## src/rtl/lc4_wb_arbiter_pkg.sv

```systemverilog
// lc4_wb_pkg: shared types and sizes for the LC4 writeback-port arbiter.
package lc4_wb_pkg;

  localparam int REG_W = 3;
  localparam int REG_N = 8;
  localparam int CNT_W = 4;

  typedef enum logic {
    ST_NORMAL = 1'b0,
    ST_FORCE  = 1'b1
  } state_t;

  // One-hot mask selecting a single register of the file.
  function automatic logic [REG_N-1:0] reg_mask(input logic [REG_W-1:0] idx);
    reg_mask = REG_N'(1) << idx;
  endfunction

endpackage

```

## src/rtl/lc4_wb_arbiter_if.sv

```systemverilog
// lc4_wb_arbiter_if: request, handshake, write-port and read-bypass signals
// of the writeback arbiter. master = requesters/regfile side, slave = arbiter.
interface lc4_wb_arbiter_if #(
  parameter int n = 16
);
  import lc4_wb_pkg::*;

  logic             a_we;
  logic [REG_W-1:0] a_rd;
  logic [n-1:0]     a_data;
  logic             o_a_stall;

  logic             b_valid;
  logic [REG_W-1:0] b_rd;
  logic [n-1:0]     b_data;
  logic             o_b_ready;

  logic             b_issue;
  logic [REG_W-1:0] b_issue_rd;

  logic [REG_W-1:0] o_rd;
  logic [n-1:0]     o_wdata;
  logic             o_rd_we;

  logic [REG_N-1:0] o_busy;
  logic             o_err;

  logic [REG_W-1:0] i_rs;
  logic [REG_W-1:0] i_rt;
  logic [n-1:0]     i_rs_data;
  logic [n-1:0]     i_rt_data;
  logic [n-1:0]     o_rs_data;
  logic [n-1:0]     o_rt_data;

  modport master (
    output a_we, a_rd, a_data, b_valid, b_rd, b_data, b_issue, b_issue_rd,
           i_rs, i_rt, i_rs_data, i_rt_data,
    input  o_a_stall, o_b_ready, o_rd, o_wdata, o_rd_we, o_busy, o_err,
           o_rs_data, o_rt_data
  );

  modport slave (
    input  a_we, a_rd, a_data, b_valid, b_rd, b_data, b_issue, b_issue_rd,
           i_rs, i_rt, i_rs_data, i_rt_data,
    output o_a_stall, o_b_ready, o_rd, o_wdata, o_rd_we, o_busy, o_err,
           o_rs_data, o_rt_data
  );

endinterface

```

## src/rtl/Nbit_reg.sv

```systemverilog
// Nbit_reg: generic state register, synchronous active-high reset to zero,
// updates only when both the local and the global write enable are high.
module Nbit_reg #(
  parameter int n = 1
) (
  input  logic         clk,
  input  logic         rst,
  input  logic         gwe,
  input  logic         we,
  input  logic [n-1:0] in,
  output logic [n-1:0] out
);

  // Reset wins over the enables so reset never waits on gwe.
  always_ff @(posedge clk) begin
    if (rst)             out <= '0;
    else if (gwe && we)  out <= in;
  end

endmodule

```

## src/rtl/lc4_wb_arbiter_scoreboard.sv

```systemverilog
// lc4_wb_scoreboard: tracks registers with an outstanding long-latency result
// and flags protocol errors (double issue, completion to an idle register).
module lc4_wb_scoreboard
  import lc4_wb_pkg::*;
(
  input  logic             clk,
  input  logic             rst,
  input  logic             gwe,
  input  logic             set_en,
  input  logic [REG_W-1:0] set_rd,
  input  logic             clr_en,
  input  logic [REG_W-1:0] clr_rd,
  output logic [REG_N-1:0] busy,
  output logic             err
);

  logic [REG_N-1:0] set_mask;
  logic [REG_N-1:0] clr_mask;
  logic [REG_N-1:0] busy_next;
  logic             err_next;
  logic             dbl_issue;
  logic             idle_clr;

  // Set is OR-ed after the clear so a same-cycle set/clear leaves the bit set.
  always_comb begin
    set_mask  = set_en ? reg_mask(set_rd) : '0;
    clr_mask  = clr_en ? reg_mask(clr_rd) : '0;
    busy_next = (busy & ~clr_mask) | set_mask;
    dbl_issue = set_en && busy[set_rd] && !(clr_en && (clr_rd == set_rd));
    idle_clr  = clr_en && !busy[clr_rd];
    err_next  = err | dbl_issue | idle_clr;
  end

  Nbit_reg #(.n(REG_N)) busy_reg (
    .clk(clk), .rst(rst), .gwe(gwe), .we(1'b1), .in(busy_next), .out(busy)
  );

  Nbit_reg #(.n(1)) err_reg (
    .clk(clk), .rst(rst), .gwe(gwe), .we(1'b1), .in(err_next), .out(err)
  );

endmodule

```

## src/rtl/lc4_wb_arbiter.sv

```systemverilog
// lc4_wb_arbiter: shares the regfile write port between the pipeline
// writeback (A, priority, no backpressure) and a long-latency unit (B,
// valid/ready). B is forced through after STARVE_LIMIT consecutive denials.
// Optional feature macro: LC4_WB_BYPASS_EN (forward the write data to reads).
//
// state     | meaning
// ----------+-----------------------------------------------------------
// ST_NORMAL | A has priority; B wins only when A is idle
// ST_FORCE  | B starved: A is stalled and B is written this cycle
module lc4_wb_arbiter
  import lc4_wb_pkg::*;
#(
  parameter int n            = 16,
  parameter int STARVE_LIMIT = 4
) (
  input  logic clk,
  input  logic rst,
  input  logic gwe,
  lc4_wb_arbiter_if.slave bus
);

  state_t           state;
  state_t           next_state;
  logic             state_raw;
  logic             next_raw;
  logic [CNT_W-1:0] cnt;
  logic [CNT_W-1:0] cnt_next;

  logic             grant_b;
  logic             b_ready;
  logic             a_stall;
  logic [REG_W-1:0] rd_sel;
  logic [n-1:0]     wdata;
  logic             rd_we;

  assign state    = state_t'(state_raw);
  assign next_raw = next_state;

  Nbit_reg #(.n(1)) state_reg (
    .clk(clk), .rst(rst), .gwe(gwe), .we(1'b1), .in(next_raw), .out(state_raw)
  );

  Nbit_reg #(.n(CNT_W)) cnt_reg (
    .clk(clk), .rst(rst), .gwe(gwe), .we(1'b1), .in(cnt_next), .out(cnt)
  );

  // Arbitration, starvation counting and next-state selection.
  always_comb begin
    next_state = state;
    cnt_next   = cnt;
    grant_b    = 1'b0;
    a_stall    = 1'b0;
    rd_sel     = '0;
    wdata      = '0;
    rd_we      = 1'b0;
    if (rst) begin
      next_state = ST_NORMAL;
      cnt_next   = '0;
    end else if (state == ST_FORCE) begin
      a_stall = 1'b1;
      if (bus.b_valid) begin
        grant_b = 1'b1;
        rd_sel  = bus.b_rd;
        wdata   = bus.b_data;
        rd_we   = 1'b1;
      end
      cnt_next   = '0;
      next_state = ST_NORMAL;
    end else begin
      if (bus.a_we) begin
        rd_sel = bus.a_rd;
        wdata  = bus.a_data;
        rd_we  = 1'b1;
      end else if (bus.b_valid) begin
        grant_b = 1'b1;
        rd_sel  = bus.b_rd;
        wdata   = bus.b_data;
        rd_we   = 1'b1;
      end
      if (grant_b) begin
        cnt_next = '0;
      end else if (bus.b_valid) begin
        cnt_next = cnt + 1'b1;
        if (cnt_next == CNT_W'(STARVE_LIMIT)) next_state = ST_FORCE;
      end
    end
    // Without gwe nothing commits, so B must not see its result accepted.
    b_ready = grant_b && gwe;
  end

  lc4_wb_scoreboard u_scoreboard (
    .clk    (clk),
    .rst    (rst),
    .gwe    (gwe),
    .set_en (bus.b_issue),
    .set_rd (bus.b_issue_rd),
    .clr_en (bus.b_valid && b_ready),
    .clr_rd (bus.b_rd),
    .busy   (bus.o_busy),
    .err    (bus.o_err)
  );

  assign bus.o_rd      = rd_sel;
  assign bus.o_wdata   = wdata;
  assign bus.o_rd_we   = rd_we;
  assign bus.o_b_ready = b_ready;
  assign bus.o_a_stall = a_stall;

`ifdef LC4_WB_BYPASS_EN
  assign bus.o_rs_data = (rd_we && (rd_sel == bus.i_rs)) ? wdata : bus.i_rs_data;
  assign bus.o_rt_data = (rd_we && (rd_sel == bus.i_rt)) ? wdata : bus.i_rt_data;
`else
  assign bus.o_rs_data = bus.i_rs_data;
  assign bus.o_rt_data = bus.i_rt_data;
`endif

endmodule

```

## src/flat_wrapper.sv

```systemverilog
// flat-port wrapper written by rule: the top's interface ports become plain ports
module lc4_wb_arbiter_flat import lc4_wb_pkg::*;
#(
  parameter int n            = 16,
  parameter int STARVE_LIMIT = 4
)
  (clk, rst, gwe, bus_a_we, bus_a_rd, bus_a_data, bus_b_valid, bus_b_rd, bus_b_data, bus_b_issue, bus_b_issue_rd, bus_i_rs, bus_i_rt, bus_i_rs_data, bus_i_rt_data, bus_o_a_stall, bus_o_b_ready, bus_o_rd, bus_o_wdata, bus_o_rd_we, bus_o_busy, bus_o_err, bus_o_rs_data, bus_o_rt_data);
  lc4_wb_arbiter_if #(.n(n)) bus_i ();
  input  logic clk;
  input  logic rst;
  input  logic gwe;
  input wire logic [$bits(bus_i.a_we)-1:0] bus_a_we;
  input wire logic [$bits(bus_i.a_rd)-1:0] bus_a_rd;
  input wire logic [$bits(bus_i.a_data)-1:0] bus_a_data;
  input wire logic [$bits(bus_i.b_valid)-1:0] bus_b_valid;
  input wire logic [$bits(bus_i.b_rd)-1:0] bus_b_rd;
  input wire logic [$bits(bus_i.b_data)-1:0] bus_b_data;
  input wire logic [$bits(bus_i.b_issue)-1:0] bus_b_issue;
  input wire logic [$bits(bus_i.b_issue_rd)-1:0] bus_b_issue_rd;
  input wire logic [$bits(bus_i.i_rs)-1:0] bus_i_rs;
  input wire logic [$bits(bus_i.i_rt)-1:0] bus_i_rt;
  input wire logic [$bits(bus_i.i_rs_data)-1:0] bus_i_rs_data;
  input wire logic [$bits(bus_i.i_rt_data)-1:0] bus_i_rt_data;
  output wire logic [$bits(bus_i.o_a_stall)-1:0] bus_o_a_stall;
  output wire logic [$bits(bus_i.o_b_ready)-1:0] bus_o_b_ready;
  output wire logic [$bits(bus_i.o_rd)-1:0] bus_o_rd;
  output wire logic [$bits(bus_i.o_wdata)-1:0] bus_o_wdata;
  output wire logic [$bits(bus_i.o_rd_we)-1:0] bus_o_rd_we;
  output wire logic [$bits(bus_i.o_busy)-1:0] bus_o_busy;
  output wire logic [$bits(bus_i.o_err)-1:0] bus_o_err;
  output wire logic [$bits(bus_i.o_rs_data)-1:0] bus_o_rs_data;
  output wire logic [$bits(bus_i.o_rt_data)-1:0] bus_o_rt_data;
  assign bus_i.a_we = bus_a_we;
  assign bus_i.a_rd = bus_a_rd;
  assign bus_i.a_data = bus_a_data;
  assign bus_i.b_valid = bus_b_valid;
  assign bus_i.b_rd = bus_b_rd;
  assign bus_i.b_data = bus_b_data;
  assign bus_i.b_issue = bus_b_issue;
  assign bus_i.b_issue_rd = bus_b_issue_rd;
  assign bus_i.i_rs = bus_i_rs;
  assign bus_i.i_rt = bus_i_rt;
  assign bus_i.i_rs_data = bus_i_rs_data;
  assign bus_i.i_rt_data = bus_i_rt_data;
  assign bus_o_a_stall = bus_i.o_a_stall;
  assign bus_o_b_ready = bus_i.o_b_ready;
  assign bus_o_rd = bus_i.o_rd;
  assign bus_o_wdata = bus_i.o_wdata;
  assign bus_o_rd_we = bus_i.o_rd_we;
  assign bus_o_busy = bus_i.o_busy;
  assign bus_o_err = bus_i.o_err;
  assign bus_o_rs_data = bus_i.o_rs_data;
  assign bus_o_rt_data = bus_i.o_rt_data;
  lc4_wb_arbiter #(.n(n), .STARVE_LIMIT(STARVE_LIMIT)) u_core (.clk(clk), .rst(rst), .gwe(gwe), .bus(bus_i));
endmodule
```

## config.mk

```make
export PLATFORM = ihp-sg13g2
export DESIGN_NAME = lc4_wb_arbiter_flat
export DESIGN_NICKNAME = d
export VERILOG_FILES = /design/src/rtl/lc4_wb_arbiter_pkg.sv /design/src/rtl/lc4_wb_arbiter_if.sv /design/src/rtl/Nbit_reg.sv /design/src/rtl/lc4_wb_arbiter_scoreboard.sv /design/src/rtl/lc4_wb_arbiter.sv /design/src/flat_wrapper.sv
export SDC_FILE = /design/constraint.sdc
export NUM_CORES = 1
export LEC_CHECK = 0
export BUFFER_PORTS_ARGS = -buffer_cell sg13g2_buf_4
export CORE_UTILIZATION = 43
export CTS_CLUSTER_DIAMETER = 50
export DETAILED_ROUTE_END_ITERATION = 8
export PLACE_DENSITY = 0.87
export SLEW_MARGIN = 25
export SYNTH_ARGS = -nofsm -noshare
export SYNTH_HDL_FRONTEND = slang
export SYNTH_SLANG_ARGS = --single-unit
export TNS_END_PERCENT = 10
```

## constraint.sdc

```tcl
create_clock -name clk -period 2.1 [get_ports clk]
set_input_delay 0.42 -clock clk [delete_from_list [all_inputs] [get_ports clk]]
set_output_delay 0.42 -clock clk [all_outputs]
set_load 0.02 [all_outputs]
```

==> results.yml, run 1 <==
status:
  status: "finished, final reports clean"
clocking:
  cts_tree: "done"
  cts_buffers: 3
  clk_latency_ps: 180
  root_buffer: "buf_4"
  cts_setup_buffers: 0
  cts_resized: 0
  cts_buffer_depth: 2
  htree_levels: 1
  cts.sinks: 14
  hold_buffers: 0
  clkTransAtPathRegs_ps: 50
route:
  wl_metal3_um: 3220
  routed_wl_um: 6490
  metal4_wirelength_um: 263
  ant_nets: 0
  drc: 0
  wire_per_inst_um: 23.4
  drt-initial-drc-count: 78
  viasPerCell: 5.54
  first_pass_iters: 4
  metal2Wirelength_um: 3010
  vias: 1535
synthesis:
  synth_area_per_cell_um2: 11.7
  ys_top_cells_by_count: "buf_1, nand2_1, a21oi_1"
  synth.top_cell.area_share: 0.277
  synth_warnings: 1
  ys_seq_area_frac: 0.277
  synthTopCellsByArea: "dfrbpq_1, buf_1, a21oi_1"
  ys_seq_elements: 14
  synthFlopType: "dfrbpq_1"
  syn_area_um2: 2470
  synth_cells: 212
  yosysMostFrequentCell: "buf_1"
  yosysTopAreaCell: "dfrbpq_1"
  synth_cell_types: 29
final_layout:
  layout.nets: 364
  regArea_um2: 686
  syn_to_final_growth_pct: 41.5
  final_area_um2: 3500
  drive_gt1_frac: 0.303
  instances_no_fill: 277
  multiInputGateArea_um2: 1390
  n_fill_cell: 306
  antenna_cells: 0
sta:
  drv_fanout: 0
  min_period_ps: 1610
  slew_viol_final: 0
  worstMarginPinSlew_ps: 227
  tns_ps: 0
  final.setup_skew_ps: 4.09
  hold_violations: 0
  fin_crit_sh: 0.766
  slew_headroom: 0.909
  rsz0062_at_grt: "false"
  fmax_ghz: 0.622
  finalSetupViolCount: 0
floorplan:
  core_area_um2: 5410
  io_pins: 148
  rows: 19
  die_y_um: 111
  die_w_um: 111
  die_area_um2: 12300
  start_util: 0.457
  n_tap_cell: 0
placement:
  dpl-instance-area_um2: 3460
  dpl.hpwl_um: 5570
  dp_cells: 274
  portBuffers: 77
  gp_congestion: 0.493
critical_path:
  path_class: "primary input to output pin"
  crit_path_end_kind: "output pin"
  arrival_ps: 1190
  rrSetupSlack_ps: 1070
  worstReg2RegStart: "u_core.state_reg.out$_SDFFE_PP0P_"
  worstRegToRegCells: 6
  reg2reg_to: "u_core.u_scoreboard.err_reg.out$_SDFFE_PP0P_"
  critPathLaunchType: "primary input"
  cp_max_fo: 8
  cp.required_ps: 1680
hold_path:
  min_path_type: "register to register"
  hold_depth: 2
  hold_start: "u_core.cnt_reg.out[3]$_SDFFE_PP0P_"
  hold_path_end: "u_core.cnt_reg.out[3]$_SDFFE_PP0P_"
power_and_ir_drop:
  ir_worst_vdd_mv: 5.39
  power_w: 0.000652
  p_leak_nw: 141
  power.density_nw_per_um2: 186
global_route:
  grt_usage: 0.0724
  grt_pass1_vias: 1491
  grt_antenna_before_repair: 0
  grt_start_max_net_pins: 9
  grt_pass1_wl_um: 9970
  gr-total-overflow: 0
job:
  cap_violations: 0
[cells by family (layout without fill, tap and decap cells)]
group           after synthesis  in the layout  synth area share
xor+xnor                      3              3            0.0176
buf+inv                      52            104             0.158
flops                        14             14             0.277
mux                           3              3            0.0382
compound gates               44             44             0.169
other cells                   1             14           0.00294
simple gates                 95             95             0.337
[worst max path at each step]
stage | startpoint | endpoint | slack, ps | cells after the start
after CTS | bus_b_valid | bus_o_wdata[3] | 500 | 6
final | bus_b_valid | bus_o_wdata[3] | 490 | 6
after global placement | bus_b_valid | bus_o_b_ready | 520 | 5
after detailed placement | bus_b_valid | bus_o_wdata[3] | 510 | 6
after floorplan | bus_a_we | bus_o_wdata[10] | 620 | 5
after global routing | bus_b_valid | bus_o_wdata[3] | 420 | 6
[critical path: stages]
cell	delay, ps
buf_4	70
buf_1	140
buf_1	200
nand3_1	120
a21oi_1	110
buf_4	130
[metrics by stage]
| step | utilization | setup slack, ps | hold slack, ps |
|---|---|---|---|
| 2_1_floorplan | - | 623 | 294 |
| 4_1_cts | 0.647 | 503 | 333 |
| 5_1_grt | 0.647 | 422 | 346 |
| 6_report | 0.647 | 492 | 333 |
| 3_3_place_gp | 0.639 | 522 | 319 |
| 3_5_place_dp | 0.639 | 508 | 317 |
[report_power, final]
| part | internal, W | switching, W |
|---|---|---|
| Combinational | 0.0000935 | 0.0000812 |
| Sequential | 0.000366 | 0.00000360 |
| Clock | 0.0000528 | 0.0000551 |
[cell usage in the layout, fill, tap and decap left out, types with 3 or more instances in the layout]
cell type / Yosys / layout
a22oi_1: 7 / 7
dfrbpq_1: 14 / 14
a21oi_1: 29 / 29
inv_1: 6 / 6
nand3_1: 24 / 24
nor2_1: 12 / 12
o21ai_1: 7 / 7
tiehi: 1 / 14
buf_4: 0 / 80
nor2b_1: 8 / 8
nand2_1: 30 / 30
buf_1: 40 / 18
xnor2_1: 3 / 3
nand2b_1: 6 / 6
[registers in the layout (all words and copies together) (netlist names)]
register,cells
u_core.u_scoreboard.err_reg.out,1
u_core.u_scoreboard.busy_reg.out,8
u_core.cnt_reg.out,4
u_core.state_reg.out,1
[layer usage]
layer	vias to the layer above	part of all wire	GRT usage
Metal1	822	-	-
Metal5	-	0	0
Metal2	652	0.46	0.174
Metal4	0	0.040	0.00196
Metal3	61	0.50	0.120
[cell type report]
class / count / share of cell area
inverters: 6 / 0.00933
repair buffers: 95 / 0.357
multi-input cells: 145 / 0.397
clock buffers: 3 / 0.0124
tie cells: 14 / 0.0290
flip-flops and latches: 14 / 0.196
Note: power is estimated with default switching activity, not from simulation.
==> run 2: changes to the inputs <==
Settings changed: CORE_UTILIZATION 43 to 40, PLACE_DENSITY 0.87 to 0.82.
Clock period 2.1 ns to 1.5 ns, I/O delays scaled along.
==> results.yml, run 2 (synthesis results as in run 1) <==
status:
  status: "finished, final reports clean"
route:
  first_pass_iters: 4
  wire_per_inst_um: 23.4
  routed_wl_um: 6520
  viasPerCell: 5.55
  drc: 0
  vias: 1544
  ant_nets: 0
  drt-initial-drc-count: 74
floorplan:
  rows: 20
  die_y_um: 114
  die_area_um2: 12900
  n_tap_cell: 0
  die_w_um: 114
  start_util: 0.418
  core_area_um2: 5910
  io_pins: 148
sta:
  fin_crit_sh: 0.901
  min_period_ps: 1350
  tns_ps: 0
  rsz0062_at_grt: "false"
  finalSetupViolCount: 0
  final.setup_skew_ps: 1.83
  worstMarginPinSlew_ps: 229
  slew_headroom: 0.909
  hold_violations: 0
  fmax_ghz: 0.740
  drv_fanout: 0
  slew_viol_final: 0
clocking:
  cts.sinks: 14
  clk_latency_ps: 180
  cts_buffers: 3
  cts_tree: "done"
  hold_buffers: 0
  root_buffer: "buf_4"
  cts_buffer_depth: 2
  clkTransAtPathRegs_ps: 50
  htree_levels: 1
job:
  cap_violations: 0
final_layout:
  largest_register_ffs: 8
  mostFrequentLayoutCell: "buf_4"
  multiInputGateArea_um2: 1390
  antenna_cells: 0
  regArea_um2: 686
  drive_gt1_frac: 0.320
  syn_to_final_growth_pct: 42.3
  most-common-layout-cells: "buf_4, nand2_1, a21oi_1, nand3_1, buf_1"
  top_regs: "u_core.u_scoreboard.busy_reg.out x8, u_core.cnt_reg.out x4"
  largest-register: "u_core.u_scoreboard.busy_reg.out"
  layout.nets: 365
  final_util: 0.595
  n_fill_cell: 338
power_and_ir_drop:
  power_w: 0.000917
  p_leak_nw: 173
  ir_worst_vdd_mv: 2.95
  power.density_nw_per_um2: 261
critical_path:
  path_class: "register to output pin"
  cp_max_fo: 8
  critPathLaunchType: "register"
  crit_path_end_kind: "output pin"
  arrival_ps: 1050
  max_stage_delay_ps: 230
  cp.required_ps: 1200
  crit_chain: "nand2b_2 -> buf_1 -> nand3_1 -> a21oi_1 -> buf_4"
  slowest_stage: "dfrbpq_1"
global_route:
  grt_pass1_vias: 1526
  grt_pass1_wl_um: 9760
  grt_antenna_before_repair: 0
  gr-total-overflow: 0
  grt_usage: 0.0675
  grt_start_max_net_pins: 9
placement:
  gp_congestion: 0.510
  dpl.hpwl_um: 5660
  portBuffers: 77
hold_path:
  min_path_type: "primary input to register"
## run 2: cell types whose count changed in the layout (fill, tap and decap cells not counted), sizes merged
cell and delta:
buf +1
## run 2: routing by layer
layer	wire length [um]	vias to the layer above	GRT usage
Metal1	-	822	-
Metal2	3160	686	0.162
Metal3	3230	36	0.112
Metal4	126	0	0.00263
Metal5	0	-	0
## run 2: where the power goes
group	switching (W)	internal, W	total (W)
clock	0.0000796	0.0000740	0.000154
sequential	0.00000505	0.000512	0.000517
combinational	0.000114	0.000132	0.000246
total	0.000198	0.000718	0.000917
## run 2: worst paths after layout
kind,cells past startpoint,end,startpoint,slack [ps]
worst min-delay path,3,u_core.u_scoreboard.err_reg.out$_SDFFE_PP0P_,bus_b_issue,310
worst min register to register,2,u_core.cnt_reg.out[3]$_SDFFE_PP0P_,u_core.cnt_reg.out[3]$_SDFFE_PP0P_,320
worst max register to register,6,u_core.u_scoreboard.busy_reg.out[6]$_SDFFE_PP0P_,u_core.state_reg.out$_SDFFE_PP0P_,490
worst max-delay path,5,bus_o_wdata[8],u_core.state_reg.out$_SDFFE_PP0P_,150
## run 2: worst max-delay path, delay by kind of cell (launching register included)
family,cells,cell delay (ps)
buffers and inverters,2,280
and+or+nand+nor,2,270
AOI/OAI and AO/OA,1,100
DFF,1,230
## run 2: per-stage QoR
step,instance area (um^2),instances,setup WS (ps),hold slack [ps]
after floorplan,2570,225,263,294
after global placement,3470,275,192,314
after detailed placement,3470,275,192,309
after CTS,3510,278,90.7,311
after global routing,3520,278,60.8,320
final,3520,278,149,311
## run 2: layout make-up
class                           instances  area share
Inverter                                6     0.00928
Clock buffer                            3      0.0124
Multi-Input combinational cell        145       0.396
Timing Repair Buffer                   96       0.359
Tie cell                               14      0.0289
Sequential cell                        14       0.195
## run 2: repair_timing
item	CTS	global route
resized for setup	0	1
endpoints found under the setup margin	0	2
setup buffers	0	0
hold endpoints to repair	0	0
==> run 3: changes to the inputs <==
Settings changed: ABC_AREA set to 1, CORE_UTILIZATION 40 to 39, PLACE_DENSITY 0.82 to 0.81.
==> results.yml, run 3 <==
status:
  status: "finished, final reports clean"
final_layout:
  largest-register: "u_core.u_scoreboard.busy_reg.out"
  n_fill_cell: 353
  final_area_um2: 3410
  antenna_cells: 0
  top_regs: "u_core.u_scoreboard.busy_reg.out x8, u_core.cnt_reg.out x4"
  mostFrequentLayoutCell: "buf_4"
  most-common-layout-cells: "buf_4, nor2_1, a22oi_1, inv_1, nand2_1"
  drive_gt1_frac: 0.335
  multiInputGateArea_um2: 1240
  layout.nets: 362
  syn_to_final_growth_pct: 44.2
  regArea_um2: 686
  largest_register_ffs: 8
synthesis:
  ys_seq_elements: 14
  synthTopCellsByArea: "dfrbpq_1, buf_1, nor2_1"
  ys_seq_area_frac: 0.290
  syn_area_um2: 2360
  synth_warnings: 1
  yosysTopAreaCell: "dfrbpq_1"
  synth.top_cell.area_share: 0.290
  synth_cells: 210
  yosysMostFrequentCell: "buf_1"
  ys_top_cells_by_count: "buf_1, nor2_1, a22oi_1"
  synth_area_per_cell_um2: 11.2
  synth_cell_types: 25
  synthFlopType: "dfrbpq_1"
global_route:
  gr-total-overflow: 0
  grt_antenna_before_repair: 0
  grt_usage: 0.0674
  grt_start_max_net_pins: 9
  grt_pass1_vias: 1524
  grt_pass1_wl_um: 9660
route:
  vias: 1485
  drt-initial-drc-count: 71
  routed_wl_um: 6310
  drc: 0
  viasPerCell: 5.40
  wire_per_inst_um: 22.9
  wl_metal3_um: 2870
  first_pass_iters: 4
  ant_nets: 0
  metal2Wirelength_um: 3260
  metal4_wirelength_um: 182
power_and_ir_drop:
  p_leak_nw: 174
  power.density_nw_per_um2: 265
  ir_worst_vdd_mv: 7.01
hold_path:
  min_path_type: "primary input to register"
sta:
  slew_viol_final: 0
  drv_fanout: 0
  fmax_ghz: 0.735
  rsz0062_at_grt: "false"
  fin_hold_ws_ps: 271
  tns_ps: 0
  slew_headroom: 0.924
  fin_crit_sh: 0.907
  worstMarginPinSlew_ps: 191
  finalSetupViolCount: 0
  min_period_ps: 1360
  hold_violations: 0
  final.setup_skew_ps: 3.43
floorplan:
  die_w_um: 113
  core_area_um2: 5840
  start_util: 0.404
  io_pins: 148
  rows: 20
  die_area_um2: 12700
  n_tap_cell: 0
  die_y_um: 113
clocking:
  htree_levels: 1
  cts_tree: "done"
  clkTransAtPathRegs_ps: 50
  hold_buffers: 0
  cts.sinks: 14
  clk_latency_ps: 170
  cts_buffers: 3
  root_buffer: "buf_4"
  cts_resized: 0
  cts_buffer_depth: 2
  cts_setup_buffers: 0
critical_path:
  cp.required_ps: 1200
  path_class: "primary input to output pin"
  crit_path_end_kind: "output pin"
  critPathLaunchType: "primary input"
  cp_max_fo: 7
  arrival_ps: 1060
placement:
  dpl-instance-area_um2: 3360
  dpl.hpwl_um: 5540
  gp_congestion: 0.472
  portBuffers: 77
job:
  cap_violations: 0
## run 3: report_power, final
part | total (W) | internal, W | switching [W]
combinational | 0.000236 | 0.000125 | 0.000111
clock | 0.000149 | 0.0000739 | 0.0000753
sequential | 0.000517 | 0.000513 | 0.00000398
total | 0.000902 | 0.000712 | 0.000190
## run 3: worst max-delay path, cell delays in order
cell and delay (ps):
buf_4 60, nor2b_2 110, buf_2 130, buf_1 130
a22oi_1 90, nor2_1 100, buf_4 130
## run 3: area by class of cell
type                            instances  share of cell area
Timing Repair Buffer                   91               0.363
Inverter                               18              0.0293
Clock buffer                            3              0.0128
Multi-Input combinational cell        135               0.364
Sequential cell                        14               0.201
Tie cell                               14              0.0298
## run 3: through the flow
stage / total power (W) / worst slack (ps) / instances / util
6_report: 0.000902 / 139 / 275 / 0.583
5_1_grt: 0.000936 / 34.1 / 275 / 0.583
4_1_cts: 0.000904 / 142 / 275 / 0.583
3_5_place_dp: 0.000759 / 145 / 272 / 0.576
3_3_place_gp: 0.000756 / 182 / 272 / 0.576
2_1_floorplan: 0.000670 / 299 / 223 / -
## run 3: cells by family (layout without fill, tap and decap cells)
kind of cell / Yosys count / after routing / share of synthesized area
XOR/XNOR: 3 / 3 / 0.0184
other: 1 / 14 / 0.00307
AND/OR/NAND/NOR: 84 / 84 / 0.302
buffers and inverters: 60 / 112 / 0.182
AO/OA/AOI/OAI: 48 / 48 / 0.204
flip-flops: 14 / 14 / 0.290
## run 3: routing by layer
layer | track usage | part of all wire
Metal2 | 0.165 | 0.52
Metal3 | 0.108 | 0.45
Metal4 | 0.00306 | 0.029
Metal5 | 0 | 0
## run 3: final timing paths
kind,startpoint,end,slack (ps),cells past startpoint
worst min-delay path,rst,u_core.u_scoreboard.busy_reg.out[3]$_SDFFE_PP0P_,270,2
worst min register to register,u_core.cnt_reg.out[2]$_SDFFE_PP0P_,u_core.cnt_reg.out[2]$_SDFFE_PP0P_,300,2
worst max-delay path,bus_a_we,bus_o_wdata[4],140,7
worst max register to register,u_core.state_reg.out$_SDFFE_PP0P_,u_core.u_scoreboard.err_reg.out$_SDFFE_PP0P_,410,9
